--- src/rtl/computational_unit_mc.sv ---
// Nibble-CPU datapath generalised to DW-bit data: architectural register set,
// data_bus source mux, single-cycle ALU with carry/borrow flag, and an
// iterative shift-add multiplier that holds off further r writes while busy.
module computational_unit_mc #(
  parameter int unsigned DW       = 4,
  parameter int unsigned MUL_ITER = DW
) (
  input  logic          clk,
  input  logic          sync_reset,
  input  logic [3:0]    alu_op,
  input  logic [DW-1:0] imm,
  input  logic          i_sel,
  input  logic          x_sel,
  input  logic          y_sel,
  input  logic [3:0]    source_sel,
  input  logic [8:0]    reg_en,
  input  logic [DW-1:0] dm,
  input  logic [DW-1:0] i_pins,
  output logic [DW-1:0] data_bus,
  output logic [DW-1:0] x0,
  output logic [DW-1:0] x1,
  output logic [DW-1:0] y0,
  output logic [DW-1:0] y1,
  output logic [DW-1:0] m,
  output logic [DW-1:0] i,
  output logic [DW-1:0] o_reg,
  output logic [DW-1:0] r,
  output logic          r_eq_0,
  output logic          carry,
  output logic          mul_busy,
  output logic          mul_done
);

  localparam int unsigned CW = (MUL_ITER > 1) ? $clog2(MUL_ITER) : 1;
  localparam logic [CW-1:0] LAST_STEP = CW'(MUL_ITER - 1);

  typedef enum logic {
    S_IDLE,
    S_RUN
  } mul_state_e;

  // architectural registers
  logic [DW-1:0] x0_q, x0_d, x1_q, x1_d, y0_q, y0_d, y1_q, y1_d;
  logic [DW-1:0] m_q, m_d, i_q, i_d, o_reg_q, o_reg_d, r_q, r_d;
  logic          r_eq_0_q, r_eq_0_d, carry_q, carry_d;
  logic          mul_done_q, mul_done_d;

  // multiplier state
  mul_state_e      state_q, state_d;
  logic [2*DW-1:0] acc_q, acc_d, mcand_q, mcand_d, acc_step;
  logic [DW-1:0]   mplier_q, mplier_d;
  logic [CW-1:0]   cnt_q, cnt_d;
  logic            hi_q, hi_d;

  // ALU decode results
  logic [DW-1:0] x_op, y_op, alu_res, mul_res;
  logic [2:0]    op;
  logic          op_q;
  logic          alu_wr, alu_cwr, alu_c;
  logic          mul_start, mul_hi, mul_load;

  // reg_en[7] has no register behind it
  logic unused_reg_en7;
  assign unused_reg_en7 = reg_en[7];

  assign op       = alu_op[2:0];
  assign op_q     = alu_op[3];
  assign x_op     = x_sel ? x1_q : x0_q;
  assign y_op     = y_sel ? y1_q : y0_q;
  assign mul_busy = (state_q == S_RUN);

  // data_bus source mux; unused codes read as zero
  always_comb begin
    data_bus = '0;
    case (source_sel)
      4'd0:    data_bus = x0_q;
      4'd1:    data_bus = x1_q;
      4'd2:    data_bus = y0_q;
      4'd3:    data_bus = y1_q;
      4'd4:    data_bus = r_q;
      4'd5:    data_bus = m_q;
      4'd6:    data_bus = i_q;
      4'd7:    data_bus = dm;
      4'd8:    data_bus = imm;
      4'd9:    data_bus = i_pins;
      default: data_bus = '0;
    endcase
  end

  // ALU decode: single-cycle results and multiply start requests, gated off while busy
  always_comb begin
    alu_wr    = 1'b0;
    alu_cwr   = 1'b0;
    alu_c     = 1'b0;
    alu_res   = '0;
    mul_start = 1'b0;
    mul_hi    = 1'b0;
    if (reg_en[4] && !mul_busy) begin
      case (op)
        3'b000: begin
          if (!op_q) begin
            alu_wr  = 1'b1;
            alu_res = '0 - x_op;
          end
        end
        3'b001: begin
          alu_wr  = 1'b1;
          alu_cwr = 1'b1;
          alu_res = x_op - y_op;
          alu_c   = (x_op < y_op);
        end
        3'b010: begin
          alu_wr  = 1'b1;
          alu_cwr = 1'b1;
          {alu_c, alu_res} = {1'b0, x_op} + {1'b0, y_op};
        end
        3'b011: begin
          mul_start = 1'b1;
          mul_hi    = 1'b1;
        end
        3'b100: mul_start = 1'b1;
        3'b101: begin
          alu_wr  = 1'b1;
          alu_res = x_op ^ y_op;
        end
        3'b110: begin
          alu_wr  = 1'b1;
          alu_res = x_op & y_op;
        end
        3'b111: begin
          if (!op_q) begin
            alu_wr  = 1'b1;
            alu_res = ~x_op;
          end
        end
        default: ;
      endcase
    end
  end

  // multiplier next state: one shift-add step per clock, final step feeds r directly
  always_comb begin
    state_d  = state_q;
    acc_d    = acc_q;
    mcand_d  = mcand_q;
    mplier_d = mplier_q;
    cnt_d    = cnt_q;
    hi_d     = hi_q;
    mul_load = 1'b0;
    acc_step = acc_q + (mplier_q[0] ? mcand_q : '0);
    mul_res  = hi_q ? acc_step[2*DW-1:DW] : acc_step[DW-1:0];
    case (state_q)
      S_IDLE: begin
        if (mul_start) begin
          state_d  = S_RUN;
          acc_d    = '0;
          mcand_d  = {{DW{1'b0}}, x_op};
          mplier_d = y_op;
          cnt_d    = '0;
          hi_d     = mul_hi;
        end
      end
      S_RUN: begin
        acc_d    = acc_step;
        mcand_d  = mcand_q << 1;
        mplier_d = mplier_q >> 1;
        cnt_d    = cnt_q + CW'(1);
        if (cnt_q == LAST_STEP) begin
          mul_load = 1'b1;
          state_d  = S_IDLE;
        end
      end
      default: state_d = S_IDLE;
    endcase
  end

  // architectural register next state
  always_comb begin
    x0_d       = reg_en[0] ? data_bus : x0_q;
    x1_d       = reg_en[1] ? data_bus : x1_q;
    y0_d       = reg_en[2] ? data_bus : y0_q;
    y1_d       = reg_en[3] ? data_bus : y1_q;
    m_d        = reg_en[5] ? data_bus : m_q;
    o_reg_d    = reg_en[8] ? data_bus : o_reg_q;
    i_d        = i_q;
    if (reg_en[6]) begin
      i_d = i_sel ? (i_q + m_q) : data_bus;
    end
    r_d        = r_q;
    r_eq_0_d   = r_eq_0_q;
    if (alu_wr) begin
      r_d      = alu_res;
      r_eq_0_d = (alu_res == '0);
    end else if (mul_load) begin
      r_d      = mul_res;
      r_eq_0_d = (mul_res == '0);
    end
    carry_d    = alu_cwr ? alu_c : carry_q;
    mul_done_d = mul_load;
  end

  // register set, flags and done pulse
  always_ff @(posedge clk or posedge sync_reset) begin
    if (sync_reset) begin
      x0_q       <= '0;
      x1_q       <= '0;
      y0_q       <= '0;
      y1_q       <= '0;
      m_q        <= '0;
      i_q        <= '0;
      o_reg_q    <= '0;
      r_q        <= '0;
      r_eq_0_q   <= 1'b1;
      carry_q    <= 1'b0;
      mul_done_q <= 1'b0;
    end else begin
      x0_q       <= x0_d;
      x1_q       <= x1_d;
      y0_q       <= y0_d;
      y1_q       <= y1_d;
      m_q        <= m_d;
      i_q        <= i_d;
      o_reg_q    <= o_reg_d;
      r_q        <= r_d;
      r_eq_0_q   <= r_eq_0_d;
      carry_q    <= carry_d;
      mul_done_q <= mul_done_d;
    end
  end

  // multiplier state; reset aborts and discards any product in flight
  always_ff @(posedge clk or posedge sync_reset) begin
    if (sync_reset) begin
      state_q  <= S_IDLE;
      acc_q    <= '0;
      mcand_q  <= '0;
      mplier_q <= '0;
      cnt_q    <= '0;
      hi_q     <= 1'b0;
    end else begin
      state_q  <= state_d;
      acc_q    <= acc_d;
      mcand_q  <= mcand_d;
      mplier_q <= mplier_d;
      cnt_q    <= cnt_d;
      hi_q     <= hi_d;
    end
  end

  assign x0       = x0_q;
  assign x1       = x1_q;
  assign y0       = y0_q;
  assign y1       = y1_q;
  assign m        = m_q;
  assign i        = i_q;
  assign o_reg    = o_reg_q;
  assign r        = r_q;
  assign r_eq_0   = r_eq_0_q;
  assign carry    = carry_q;
  assign mul_done = mul_done_q;

endmodule
--- config.mk ---
export PLATFORM = ihp-sg13g2
export DESIGN_NAME = computational_unit_mc
export DESIGN_NICKNAME = d
export VERILOG_FILES = /design/src/rtl/computational_unit_mc.sv
export SDC_FILE = /design/constraint.sdc
export NUM_CORES = 1
export LEC_CHECK = 0
export BUFFER_PORTS_ARGS = -buffer_cell sg13g2_buf_2
export CAP_MARGIN = 20
export CORE_ASPECT_RATIO = 0.9
export CORE_UTILIZATION = 45
export DETAILED_ROUTE_END_ITERATION = 10
export PLACE_DENSITY_LB_ADDON = 0.15
export SYNTH_ARGS = -nofsm -noshare
export SYNTH_HDL_FRONTEND = slang
export SYNTH_SLANG_ARGS = --single-unit
--- constraint.sdc ---
create_clock -name clk -period 7.18 [get_ports clk]
set_clock_uncertainty 0.2 [all_clocks]
set_input_delay 2.154 -clock clk [delete_from_list [all_inputs] [get_ports clk]]
set_output_delay 2.154 -clock clk [all_outputs]
set_load 0.05 [all_outputs]
==> results of run 1 <==
[per-layer routing]
layer / global-route usage / vias to the layer above
Metal5: 0 / -
Metal4: 0.001140 / 0
Metal3: 0.1390 / 107
Metal2: 0.2049 / 1810
Metal1: - / 2102
[where the power goes]
part           switching (W)  total, W  internal [W]
Combinational       0.000274  0.000441      0.000166
Sequential         0.0000603  0.000621      0.000561
Clock               0.000128  0.000463      0.000335
Total               0.000463   0.00152       0.00106
[worst min path at each step]
stage,startpoint,to,slack [ns],cells after the start
finish,carry$_DFFE_PP0P_,carry$_DFFE_PP0P_,0.08,2
global route,carry$_DFFE_PP0P_,carry$_DFFE_PP0P_,0.1,2
CTS,carry$_DFFE_PP0P_,carry$_DFFE_PP0P_,0.09,2
detailed placement,carry$_DFFE_PP0P_,carry$_DFFE_PP0P_,0.08,2
global placement,carry$_DFFE_PP0P_,carry$_DFFE_PP0P_,0.08,2
floorplan,cnt_q[0]$_DFFE_PP0P_,cnt_q[0]$_DFFE_PP0P_,0.08,1
[worst register-to-register path, delay by kind of cell (launching register included)]
family | cells | stage delay [ns]
DFF | 1 | 0.22
muxes | 1 | 0.25
AOI/OAI and AO/OA | 5 | 0.88
and+or+nand+nor | 2 | 0.39
[cell usage in the layout, fill, tap and decap left out, drive strengths merged]
master	instances
a21o	18
a21oi	51
a221oi	12
a22oi	23
and2	17
and3	5
and4	1
buf	123
dfrbpq	59
inv	34
mux2	36
nand2	42
nand2b	15
nand3	18
nand3b	6
nand4	4
nor2	55
nor2b	10
nor3	21
nor4	4
o21ai	45
or2	6
or3	2
or4	1
xnor2	11
xor2	9
[stage by stage]
step                hold WS [ns]  std cells    util  instance area, um2
CTS                      0.08653        628  0.5372                9014
finish                   0.08206        628  0.5372                9014
global route             0.09953        628  0.5372                9014
detailed placement       0.07917        606  0.4909                8237
floorplan                0.08450        549       -                7833
global placement         0.08005        606  0.4909                8237
[area by class of cell]
type / count / area (um2) / share of cell area
Multi-Input combinational cell: 412 / 4284 / 0.4752
Inverter: 29 / 163.3 / 0.01812
Sequential cell: 59 / 2890 / 0.3207
Clock inverter: 5 / 27.22 / 0.003019
Timing Repair Buffer: 106 / 899.9 / 0.09984
Clock buffer: 17 / 749.3 / 0.08313
[kinds of logic after synthesis]
group	count (synthesis)	share of synthesized area
flip-flops	59	0.3690
buffers and inverters	78	0.08410
multiplexers	36	0.08410
XOR/XNOR	20	0.03707
AO/OA/AOI/OAI	149	0.1952
AND/OR/NAND/NOR	207	0.2305
==> reports/metrics.cfg, run 1 <==
[floorplanning]
num_rows=32
fp.dieH_um=160.2
n_tap_cell=0
die-area_um2=27880
start_util=0.4668
io_pins=74
core_area_um2=16780
die_w_um=174.1

[yosys]
yosysTopAreaCell=dfrbpq_1
ys_seq_elements=59
yosysSeqAreaShare=0.3690
netlist_area_um2=7833
synth_area_per_cell_um2=14.27
synthTopCellsByCount=59 x dfrbpq_1, 54 x nor2_1, 50 x a21oi_1, 45 x o21ai_1, 42 x nand2_1
syn_inst=549
syn_nets=583
yosys.cell_count.top_type=dfrbpq_1
synth_area_leaders=dfrbpq_1 37%, mux2_1 7.6%, a21oi_1 5.8%
synth_top_cell_area_share=0.3690
yosysWarnings=1
synth.distinct_cells=37
synth_ff_type=dfrbpq_1

[timing]
min_period_ns=5.857
max-slew-margin-rel=0.8073
rsz0062_at_grt=no
hold_viol_final=0
maxSlewViolCount=0
clock.fmax_mhz=170.7
tightest_slew_ns=0.4831
fin_crit_sh=0.8157
setup_tns_ns=0
setup_ws_ns=1.323
final-setup-viol-count=0
drv_fanout=1

[detailed_routing]
dr_wl_metal3_um=7866
dr.pass1.iters=4
wl_metal2_um=8445
drc=0
wl_metal4_um=632
routed_wl_um=16940
dr_total_vias=4019
wire_per_inst_um=26.98
drt_iter0_markers=183
drtAntennaViolNets=0
highest_layer=Metal4
viasPerCell=6.400

[placed_design]
pre_cts_slack_ns=1.325
place_congestion=0.4824
io_buffers=72
hpwl_um=13390

[worst_setup_path]
cp-startpoint=source_sel[0]
cp_top_family=compound AO/OA/AOI/OAI gates
critPathArrivalTime_ns=3.50
critPathKind=in2out
endpoint=data_bus[0]
crit_path_end_kind=primary output
worst-path-buf-inv=5
setup.worst_path.start_class=primary input
cp.depth=10
reg2reg_depth=8
r2r_end=r_eq_0$_DFFE_PP1P_
crit_path_top_delay_cell=a21oi_1
cp_data_required_time_ns=4.83
cp_max_fo=8
critPathMaxStageDelay_ns=0.39
crit_chain=buf_2 -> buf_1 -> buf_1 -> o21ai_1 -> a22oi_1 -> nand2b_1 -> a21oi_1 -> a21oi_1 -> inv_1 -> buf_2
r2r_start=mcand_q[0]$_DFFE_PP0P_
r2r_slack_ns=5.09

[clocking]
cts_resized=0
cts.sinks=59
clk_latency_ns=0.29
root_buffer=buf_8
cts_buffers=17
cts_hold_buf=0
path_clk_slew_ns=0.03
cts_setup_buffers=0
cts_tree=done
cts.htree.levels=4
clockBufferDepth=2

[power]
leakage_nw=543.5
p_per_area_nw_per_um2=169.2
finalPower_w=0.001525
peakVddDrop_mv=1.889

[flow_run]
drv_cap=0

[finish]
drive_gt1_frac=0.1608
largest_registers=acc_q: 8 flops, mcand_q: 8 flops
area_growth_pct=15.08
final.fill_count=946
antenna_cells=0
nets=659

[global_routing]
grt_pass1_wl_um=27110
grt_pass1_vias=4178
gr-total-overflow=0
gr-usage-all-layers=0.08436
antenna_found_initial=0
grt_max_degree=17

[status]
violations=fanout limit
outcome=complete, but fails checks

[hold_path]
min_path_type=reg2reg

Note: power is estimated with default switching activity, not from simulation.
==> inputs of run 2 (changes only) <==
--- a/config.mk
+++ b/config.mk
@@ -5,6 +5,7 @@
 export SDC_FILE = /design/constraint.sdc
 export NUM_CORES = 1
 export LEC_CHECK = 0
+export ABC_AREA = 1
 export BUFFER_PORTS_ARGS = -buffer_cell sg13g2_buf_2
 export CAP_MARGIN = 20
 export CORE_ASPECT_RATIO = 0.9
==> constraint.sdc (replaced) <==
create_clock -name clk -period 5.6 [get_ports clk]
set_clock_uncertainty 0.2 [all_clocks]
set_input_delay 1.68 -clock clk [delete_from_list [all_inputs] [get_ports clk]]
set_output_delay 1.68 -clock clk [all_outputs]
set_load 0.05 [all_outputs]
==> run 2 against run 1 <==
Against the previous run:
- largest power group unchanged
- utilization down 0.50 points
- synthesized area down 12%
- the flow still finishes with violations (fanout limit)
- sequential cell count unchanged
- worst setup slack worse by 0.54 ns
- sequential power up 31%
- combinational power up 29%
==> reports/metrics.cfg, run 2 <==
[finish]
multi_input_area_um2=3331  ; was 4284 um2
regArea_um2=2890  ; unchanged
antenna_cells=0  ; unchanged
final.fill_count=891  ; was 946
largest_registers=acc_q: 8 flops, mcand_q: 8 flops  ; unchanged
mostFrequentLayoutCells=91 x nand2_1, 72 x inv_1, 72 x buf_2  ; was 72 x buf_2, 59 x dfrbpq_1, 54 x nor2_1
final_common_cell=nand2_1  ; was buf_2
drive_gt1_frac=0.1924  ; was 0.1608
nets=634  ; was 659
area_growth_pct=14.05  ; was 15.08%

[timing]
hold_viol_final=0  ; unchanged
tightest_slew_ns=0.5411  ; was 0.4831 ns
clock.fmax_mhz=207.6
max-slew-margin-rel=0.7842  ; was 0.8073
maxSlewViolCount=0  ; unchanged
rsz0062_at_grt=no  ; unchanged
fin_crit_sh=0.8601
min_period_ns=4.816
setup_ws_ns=0.7837  ; was 1.323 ns
final-setup-viol-count=0  ; unchanged
drv_fanout=1  ; unchanged
setup_tns_ns=0  ; unchanged

[flow_run]
drv_cap=0  ; unchanged

[yosys]
syn_nets=543  ; was 583
synthSimpleGateAreaFrac=0.2720  ; was 0.2305
yosysTopAreaCell=dfrbpq_1  ; unchanged
synthMuxAreaShare=0.01323  ; was 0.08410
synthTopCellsByCount=91 x nand2_1, 67 x inv_1, 59 x dfrbpq_1, 56 x o21ai_1, 40 x a21oi_1  ; was 59 x dfrbpq_1, 54 x nor2_1, 50 x a21oi_1, 45 x o21ai_1, 42 x nand2_1
netlist_area_um2=6858  ; was 7833 um2
yosysSeqAreaShare=0.4214  ; was 0.3690
synthXorXnorAreaFrac=0.03175  ; was 0.03707
synth_area_leaders=dfrbpq_1 42%, nand2_1 9.6%, o21ai_1 7.4%  ; was dfrbpq_1 37%, mux2_1 7.6%, a21oi_1 5.8%
syn_inst=509  ; was 549
yosys.cell_count.top_type=nand2_1  ; was dfrbpq_1
synth_top_cell_area_share=0.4214  ; was 0.3690
synth_ff_type=dfrbpq_1  ; unchanged
synth_comb_area_leader=simple AND/OR/NAND/NOR gates  ; unchanged
synth_area_per_cell_um2=13.47  ; was 14.27 um2
yosysWarnings=1  ; unchanged
ys_seq_elements=59  ; unchanged
synth.distinct_cells=32  ; was 37
synth_compound_area_frac=0.1688  ; was 0.1952

[worst_setup_path]
cp_top_family=simple AND/OR/NAND/NOR gates  ; was compound AO/OA/AOI/OAI gates
critPathArrivalTime_ns=2.94  ; was 3.50 ns
cp_max_fo=8  ; unchanged
r2r_slack_ns=3.54  ; was 5.09 ns
r2r_start=x0[2]$_DFFE_PP0P_  ; was mcand_q[0]$_DFFE_PP0P_
cp_data_required_time_ns=3.72  ; was 4.83 ns
reg2reg_depth=13  ; was 8
cp_common_cell=buf_2
cp-startpoint=source_sel[1]  ; was source_sel[0]
cp.depth=8  ; was 10
crit_path_top_delay_cell=nand4_1  ; was a21oi_1
critPathKind=in2out  ; unchanged
setup.worst_path.start_class=primary input  ; unchanged
r2r_end=r_eq_0$_DFFE_PP1P_  ; unchanged
crit_path_end_kind=primary output  ; unchanged
endpoint=data_bus[2]  ; was data_bus[0]
crit_chain=buf_2 -> nor2_1 -> nand3_1 -> nand2b_1 -> o21ai_1 -> a221oi_1 -> nand4_1 -> buf_2  ; was buf_2 -> buf_1 -> buf_1 -> o21ai_1 -> a22oi_1 -> nand2b_1 -> a21oi_1 -> a21oi_1 -> inv_1 -> buf_2
critPathMaxStageDelay_ns=0.47  ; was 0.39 ns
worst-path-buf-inv=2  ; was 5

[detailed_routing]
dr_wl_metal3_um=6907  ; was 7866 um
dr.pass1.iters=4  ; unchanged
wire_per_inst_um=24.83  ; was 26.98 um
drc=0  ; unchanged
dr_total_vias=3608  ; was 4,019
wl_metal2_um=7655  ; was 8445 um
viasPerCell=5.983  ; was 6.400
drtAntennaViolNets=0  ; unchanged
drt_iter0_markers=185  ; was 183
wl_metal4_um=403  ; was 632 um
routed_wl_um=14970  ; was 16,940 um

[status]
outcome=complete, but fails checks  ; unchanged
violations=fanout limit  ; unchanged

[global_routing]
gr-usage-all-layers=0.08487  ; was 0.08436
grt_max_degree=17  ; unchanged
grt_pass1_vias=3858  ; was 4,178
gr-total-overflow=0  ; unchanged
grt_pass1_wl_um=24210  ; was 27,110 um
antenna_found_initial=0  ; unchanged

[clocking]
cts_resized=0  ; unchanged
cts_buffers=17  ; unchanged
cts_hold_buf=0  ; unchanged
clockBufferDepth=2  ; unchanged
clk_latency_ns=0.33  ; was 0.29 ns
cts_setup_buffers=0  ; unchanged
cts.htree.levels=4  ; unchanged
path_clk_slew_ns=0.03  ; about the same
cts.sinks=59  ; unchanged
cts_tree=done  ; unchanged
root_buffer=buf_4  ; was buf_8

[power]
finalPower_w=0.001729  ; was 0.001525 W
p_per_area_nw_per_um2=221.1  ; was 169.2 nW/um2
peakVddDrop_mv=2.010  ; was 1.889 mV
leakage_nw=463.8  ; was 543.5 nW

[placed_design]
io_buffers=72  ; unchanged
hpwl_um=11900  ; was 13,390 um
place_congestion=0.4873  ; was 0.4824
pre_cts_slack_ns=0.7434  ; was 1.325 ns

[hold_path]
min_from=cnt_q[1]$_DFFE_PP0P_  ; was carry$_DFFE_PP0P_
min_path_type=reg2reg  ; unchanged

[floorplanning]
fp.dieH_um=152.1  ; was 160.2 um
die_w_um=165.1  ; was 174.1 um
n_tap_cell=0  ; unchanged
io_pins=74  ; unchanged
num_rows=30  ; was 32
start_util=0.4667  ; was 0.4668
core_area_um2=14700  ; was 16,780 um2
die-area_um2=25120  ; was 27,880 um2

==> run 2: cell types whose count changed after synthesis, moves of 10 or more <==
cell	delta
nand2_1	+49
inv_1	+39
mux2_1	-28
buf_1	-22
nand3_1	+21
nor2_1	-19
nand2_2	+18
a22oi_1	-17
and2_1	-15
nor3_1	-13
a21o_1	-12
o21ai_1	+11
a21oi_1	-10
==> run 2: how the worst min path moves through the flow <==
stage                                       to  slack (ns)  depth (start not counted)
after floorplan           cnt_q[1]$_DFFE_PP0P_        0.06                          2
after global placement    cnt_q[1]$_DFFE_PP0P_        0.07                          2
after detailed placement  cnt_q[1]$_DFFE_PP0P_        0.08                          2
after CTS                 cnt_q[1]$_DFFE_PP0P_        0.08                          2
after global routing      cnt_q[1]$_DFFE_PP0P_        0.10                          2
final                     cnt_q[1]$_DFFE_PP0P_        0.09                          2
==> run 2: final cells by class <==
cell class                      count  area share
Clock inverter                      5    0.003479
Multi-Input combinational cell    361      0.4259
Clock buffer                       17     0.05010
Timing Repair Buffer               93      0.1030
Inverter                           68     0.04802
Sequential cell                    59      0.3695
==> run 2: cell families (layout without fill, tap and decap cells) <==
family | after synthesis | in the layout
and+or+nand+nor | 223 | 223
AOI/OAI and AO/OA | 118 | 118
buffers and inverters | 89 | 183
DFF | 59 | 59
xor gates and xnor gates | 15 | 15
muxes | 5 | 5
==> run 2: report_power, final <==
part | switching [W] | internal (W) | total (W)
clock | 0.000129 | 0.000218 | 0.000347
sequential | 0.0000686 | 0.000746 | 0.000814
combinational | 0.000382 | 0.000186 | 0.000568
total | 0.000579 | 0.00115 | 0.00173
==> run 2: worst min-delay path: cells and delay by family (launching register included) <==
family         cells  cell delay [ns]
AO/OA/AOI/OAI      2             0.08
flip-flops         1             0.18
==> run 2: layer usage <==
| metal | vias to the layer above | global-route usage | part of all wire |
|---|---|---|---|
| Metal5 | - | 0 | 0.00027 |
| Metal1 | 1903 | - | - |
| Metal4 | 2 | 0 | 0.027 |
| Metal3 | 74 | 0.1449 | 0.46 |
| Metal2 | 1629 | 0.1987 | 0.51 |
==> run 2: metrics by stage <==
step                instance area, um2  hold slack [ns]  utilization  std cells
floorplan                         6858          0.06135            -        509
global placement                  7403          0.07159       0.5037        581
detailed placement                7403          0.07514       0.5037        581
CTS                               7822          0.08351       0.5322        603
global route                      7822           0.1011       0.5322        603
finish                            7822          0.08646       0.5322        603
==> inputs of run 3 (changes only) <==
--- a/config.mk
+++ b/config.mk
@@ -10,6 +10,7 @@
 export CAP_MARGIN = 20
 export CORE_ASPECT_RATIO = 0.9
 export CORE_UTILIZATION = 45
+export CTS_BUF_LIST = sg13g2_buf_8
 export DETAILED_ROUTE_END_ITERATION = 10
 export PLACE_DENSITY_LB_ADDON = 0.15
 export SYNTH_ARGS = -nofsm -noshare
==> run 3 against run 2 <==
Against the previous run:
- the flow still finishes with violations (fanout limit)
- combinational power hardly changed
- clock power is 1% higher
- final cell count is the same
==> reports/metrics.cfg, run 3 (synthesis gave the netlist of run 2 again) <==
[hold_path]
min_from=cnt_q[1]$_DFFE_PP0P_  ; unchanged
holdPathStages=2  ; unchanged
whs_endpoint=cnt_q[1]$_DFFE_PP0P_  ; unchanged
min_path_type=reg2reg  ; unchanged

[global_routing]
antenna_found_initial=0  ; unchanged
grt_max_degree=17  ; unchanged
grt_pass1_vias=3860  ; was 3,858
grt_pass1_wl_um=24170  ; was 24,210 um
gr-total-overflow=0  ; unchanged
gr-usage-all-layers=0.08467  ; was 0.08487

[finish]
final-instance-count-excl-fill=603  ; unchanged
final_common_cell=nand2_1  ; unchanged
mostFrequentLayoutCells=91 x nand2_1, 72 x inv_1, 72 x buf_2  ; unchanged
antenna_cells=0  ; unchanged
nets=634  ; unchanged
drive_gt1_frac=0.1924  ; unchanged
largest_registers=acc_q: 8 flops, mcand_q: 8 flops  ; unchanged
regArea_um2=2890  ; unchanged
multi_input_area_um2=3331  ; unchanged
final.fill_count=890  ; was 891
area_growth_pct=14.18  ; was 14.05%

[detailed_routing]
drt_iter0_markers=203  ; was 185
dr_total_vias=3601  ; was 3,608
dr_wl_metal3_um=6918  ; was 6907 um
drc=0  ; unchanged
viasPerCell=5.972  ; was 5.983
dr.pass1.iters=4  ; unchanged
routed_wl_um=14930  ; was 14,970 um
wl_metal2_um=7610  ; was 7655 um
wl_metal4_um=393  ; was 403 um
wire_per_inst_um=24.75  ; was 24.83 um
drtAntennaViolNets=0  ; unchanged

[placed_design]
dp.cells=581  ; unchanged
hpwl_um=11900  ; unchanged
place_congestion=0.4873  ; unchanged
io_buffers=72  ; unchanged

[worst_setup_path]
cp.depth=8  ; unchanged
cp_top_family=simple AND/OR/NAND/NOR gates  ; unchanged
critPathKind=in2out  ; unchanged
worst-path-buf-inv=2  ; unchanged
cp_max_fo=8  ; unchanged
r2r_start=x0[2]$_DFFE_PP0P_  ; unchanged
cp_common_cell=buf_2  ; unchanged
critPathArrivalTime_ns=2.93  ; was 2.94 ns
r2r_end=r_eq_0$_DFFE_PP1P_  ; unchanged
reg2reg_depth=13  ; unchanged
r2r_slack_ns=3.54  ; about the same
critPathMaxStageDelay_ns=0.47  ; about the same
crit_path_end_kind=primary output  ; unchanged
crit_path_top_delay_cell=nand4_1  ; unchanged
cp_data_required_time_ns=3.72  ; about the same
setup.worst_path.start_class=primary input  ; unchanged
crit_chain=buf_2 -> nor2_1 -> nand3_1 -> nand2b_1 -> o21ai_1 -> a221oi_1 -> nand4_1 -> buf_2  ; unchanged

[timing]
clock.fmax_mhz=207.8  ; was 207.6 MHz
hold_viol_final=0  ; unchanged
fin_crit_sh=0.8594  ; was 0.8601
whs_ns=0.08523  ; was 0.08646 ns
setup_tns_ns=0  ; unchanged
rsz0062_at_grt=no  ; unchanged
final-setup-viol-count=0  ; unchanged
drv_fanout=1  ; unchanged
min_period_ns=4.812  ; was 4.816 ns
max-slew-margin-rel=0.7876  ; was 0.7842
maxSlewViolCount=0  ; unchanged
tightest_slew_ns=0.5326  ; was 0.5411 ns

[clocking]
root_buffer=buf_8  ; was buf_4
clk_latency_ns=0.22  ; was 0.33 ns
path_clk_slew_ns=0.03  ; about the same
cts.sinks=59  ; unchanged
cts_hold_buf=0  ; unchanged
cts_buffers=17  ; unchanged
cts.htree.levels=4  ; unchanged
cts_tree=done  ; unchanged
cts_setup_buffers=0  ; unchanged
cts_resized=0  ; unchanged
clockBufferDepth=2  ; unchanged

[power]
peakVddDrop_mv=1.993  ; was 2.010 mV
sequentialPowerShare=0.470  ; was 0.471
finalPower_w=0.001736  ; was 0.001729 W
leakage_nw=463.4  ; was 463.8 nW
combPwrFrac=0.327  ; was 0.328
clkPwrFrac=0.203  ; was 0.201
intPower_w=0.001156  ; was 0.001150 W
swShare=0.3340  ; was 0.3350
netSwitchingPower_w=0.0005797  ; was 0.0005794 W
p_per_area_nw_per_um2=221.6  ; was 221.1 nW/um2

[floorplanning]
die-area_um2=25120  ; unchanged
num_rows=30  ; unchanged
die_w_um=165.1  ; unchanged
core_area_um2=14700  ; unchanged
io_pins=74  ; unchanged
fp.dieH_um=152.1  ; unchanged
n_tap_cell=0  ; unchanged
start_util=0.4667  ; unchanged

[status]
outcome=complete, but fails checks  ; unchanged
violations=fanout limit  ; unchanged

[flow_run]
drv_cap=0  ; unchanged

[run 3: cell types whose count changed in the layout (fill, tap and decap cells not counted)]
cell | before | now
buf_8 | 16 | 17
buf_4 | 1 | 0
[run 3: area by class of cell]
| type | count | share of cell area |
|---|---|---|
| Clock buffer | 17 | 0.05120 |
| Clock inverter | 5 | 0.003475 |
| Inverter | 68 | 0.04796 |
| Multi-Input combinational cell | 361 | 0.4254 |
| Sequential cell | 59 | 0.3691 |
| Timing Repair Buffer | 93 | 0.1029 |
[run 3: through the flow]
step | setup slack, ns | instance area (um2) | utilization
2_1_floorplan | 1.274 | 6858 | -
3_3_place_gp | 0.7576 | 7403 | 0.5037
3_5_place_dp | 0.7434 | 7403 | 0.5037
4_1_cts | 0.7394 | 7831 | 0.5328
5_1_grt | 0.5665 | 7831 | 0.5328
6_report | 0.7876 | 7831 | 0.5328
[run 3: how the worst max path moves through the flow]
stage	start	endpoint
2_1_floorplan	source_sel[3]	data_bus[0]
3_3_place_gp	source_sel[1]	data_bus[2]
3_5_place_dp	source_sel[1]	data_bus[2]
4_1_cts	source_sel[1]	data_bus[2]
5_1_grt	source_sel[1]	data_bus[2]
6_report	source_sel[1]	data_bus[2]
[run 3: worst min-delay path, cell delays in order (launching register included)]
cell and delay [ns]:
dfrbpq_1 0.17, a21oi_1 0.05, a21oi_1 0.03
[run 3: metal layers]
metal	global-route usage	up-vias	part of all wire
Metal1	-	1905	-
Metal4	0	2	0.026
Metal3	0.1445	68	0.46
Metal5	0	-	0.00027
Metal2	0.1983	1626	0.51
[run 3: power by group through the flow]
stage / Clock, W / Combinational (W) / Sequential, W
finish: 0.000352 / 0.000568 / 0.000815
global route: 0.000379 / 0.000637 / 0.000830
CTS: 0.000356 / 0.000575 / 0.000816
detailed placement: 0 / 0.000570 / 0.000820
global placement: 0 / 0.000563 / 0.000818
floorplan: 0 / 0.000353 / 0.000884
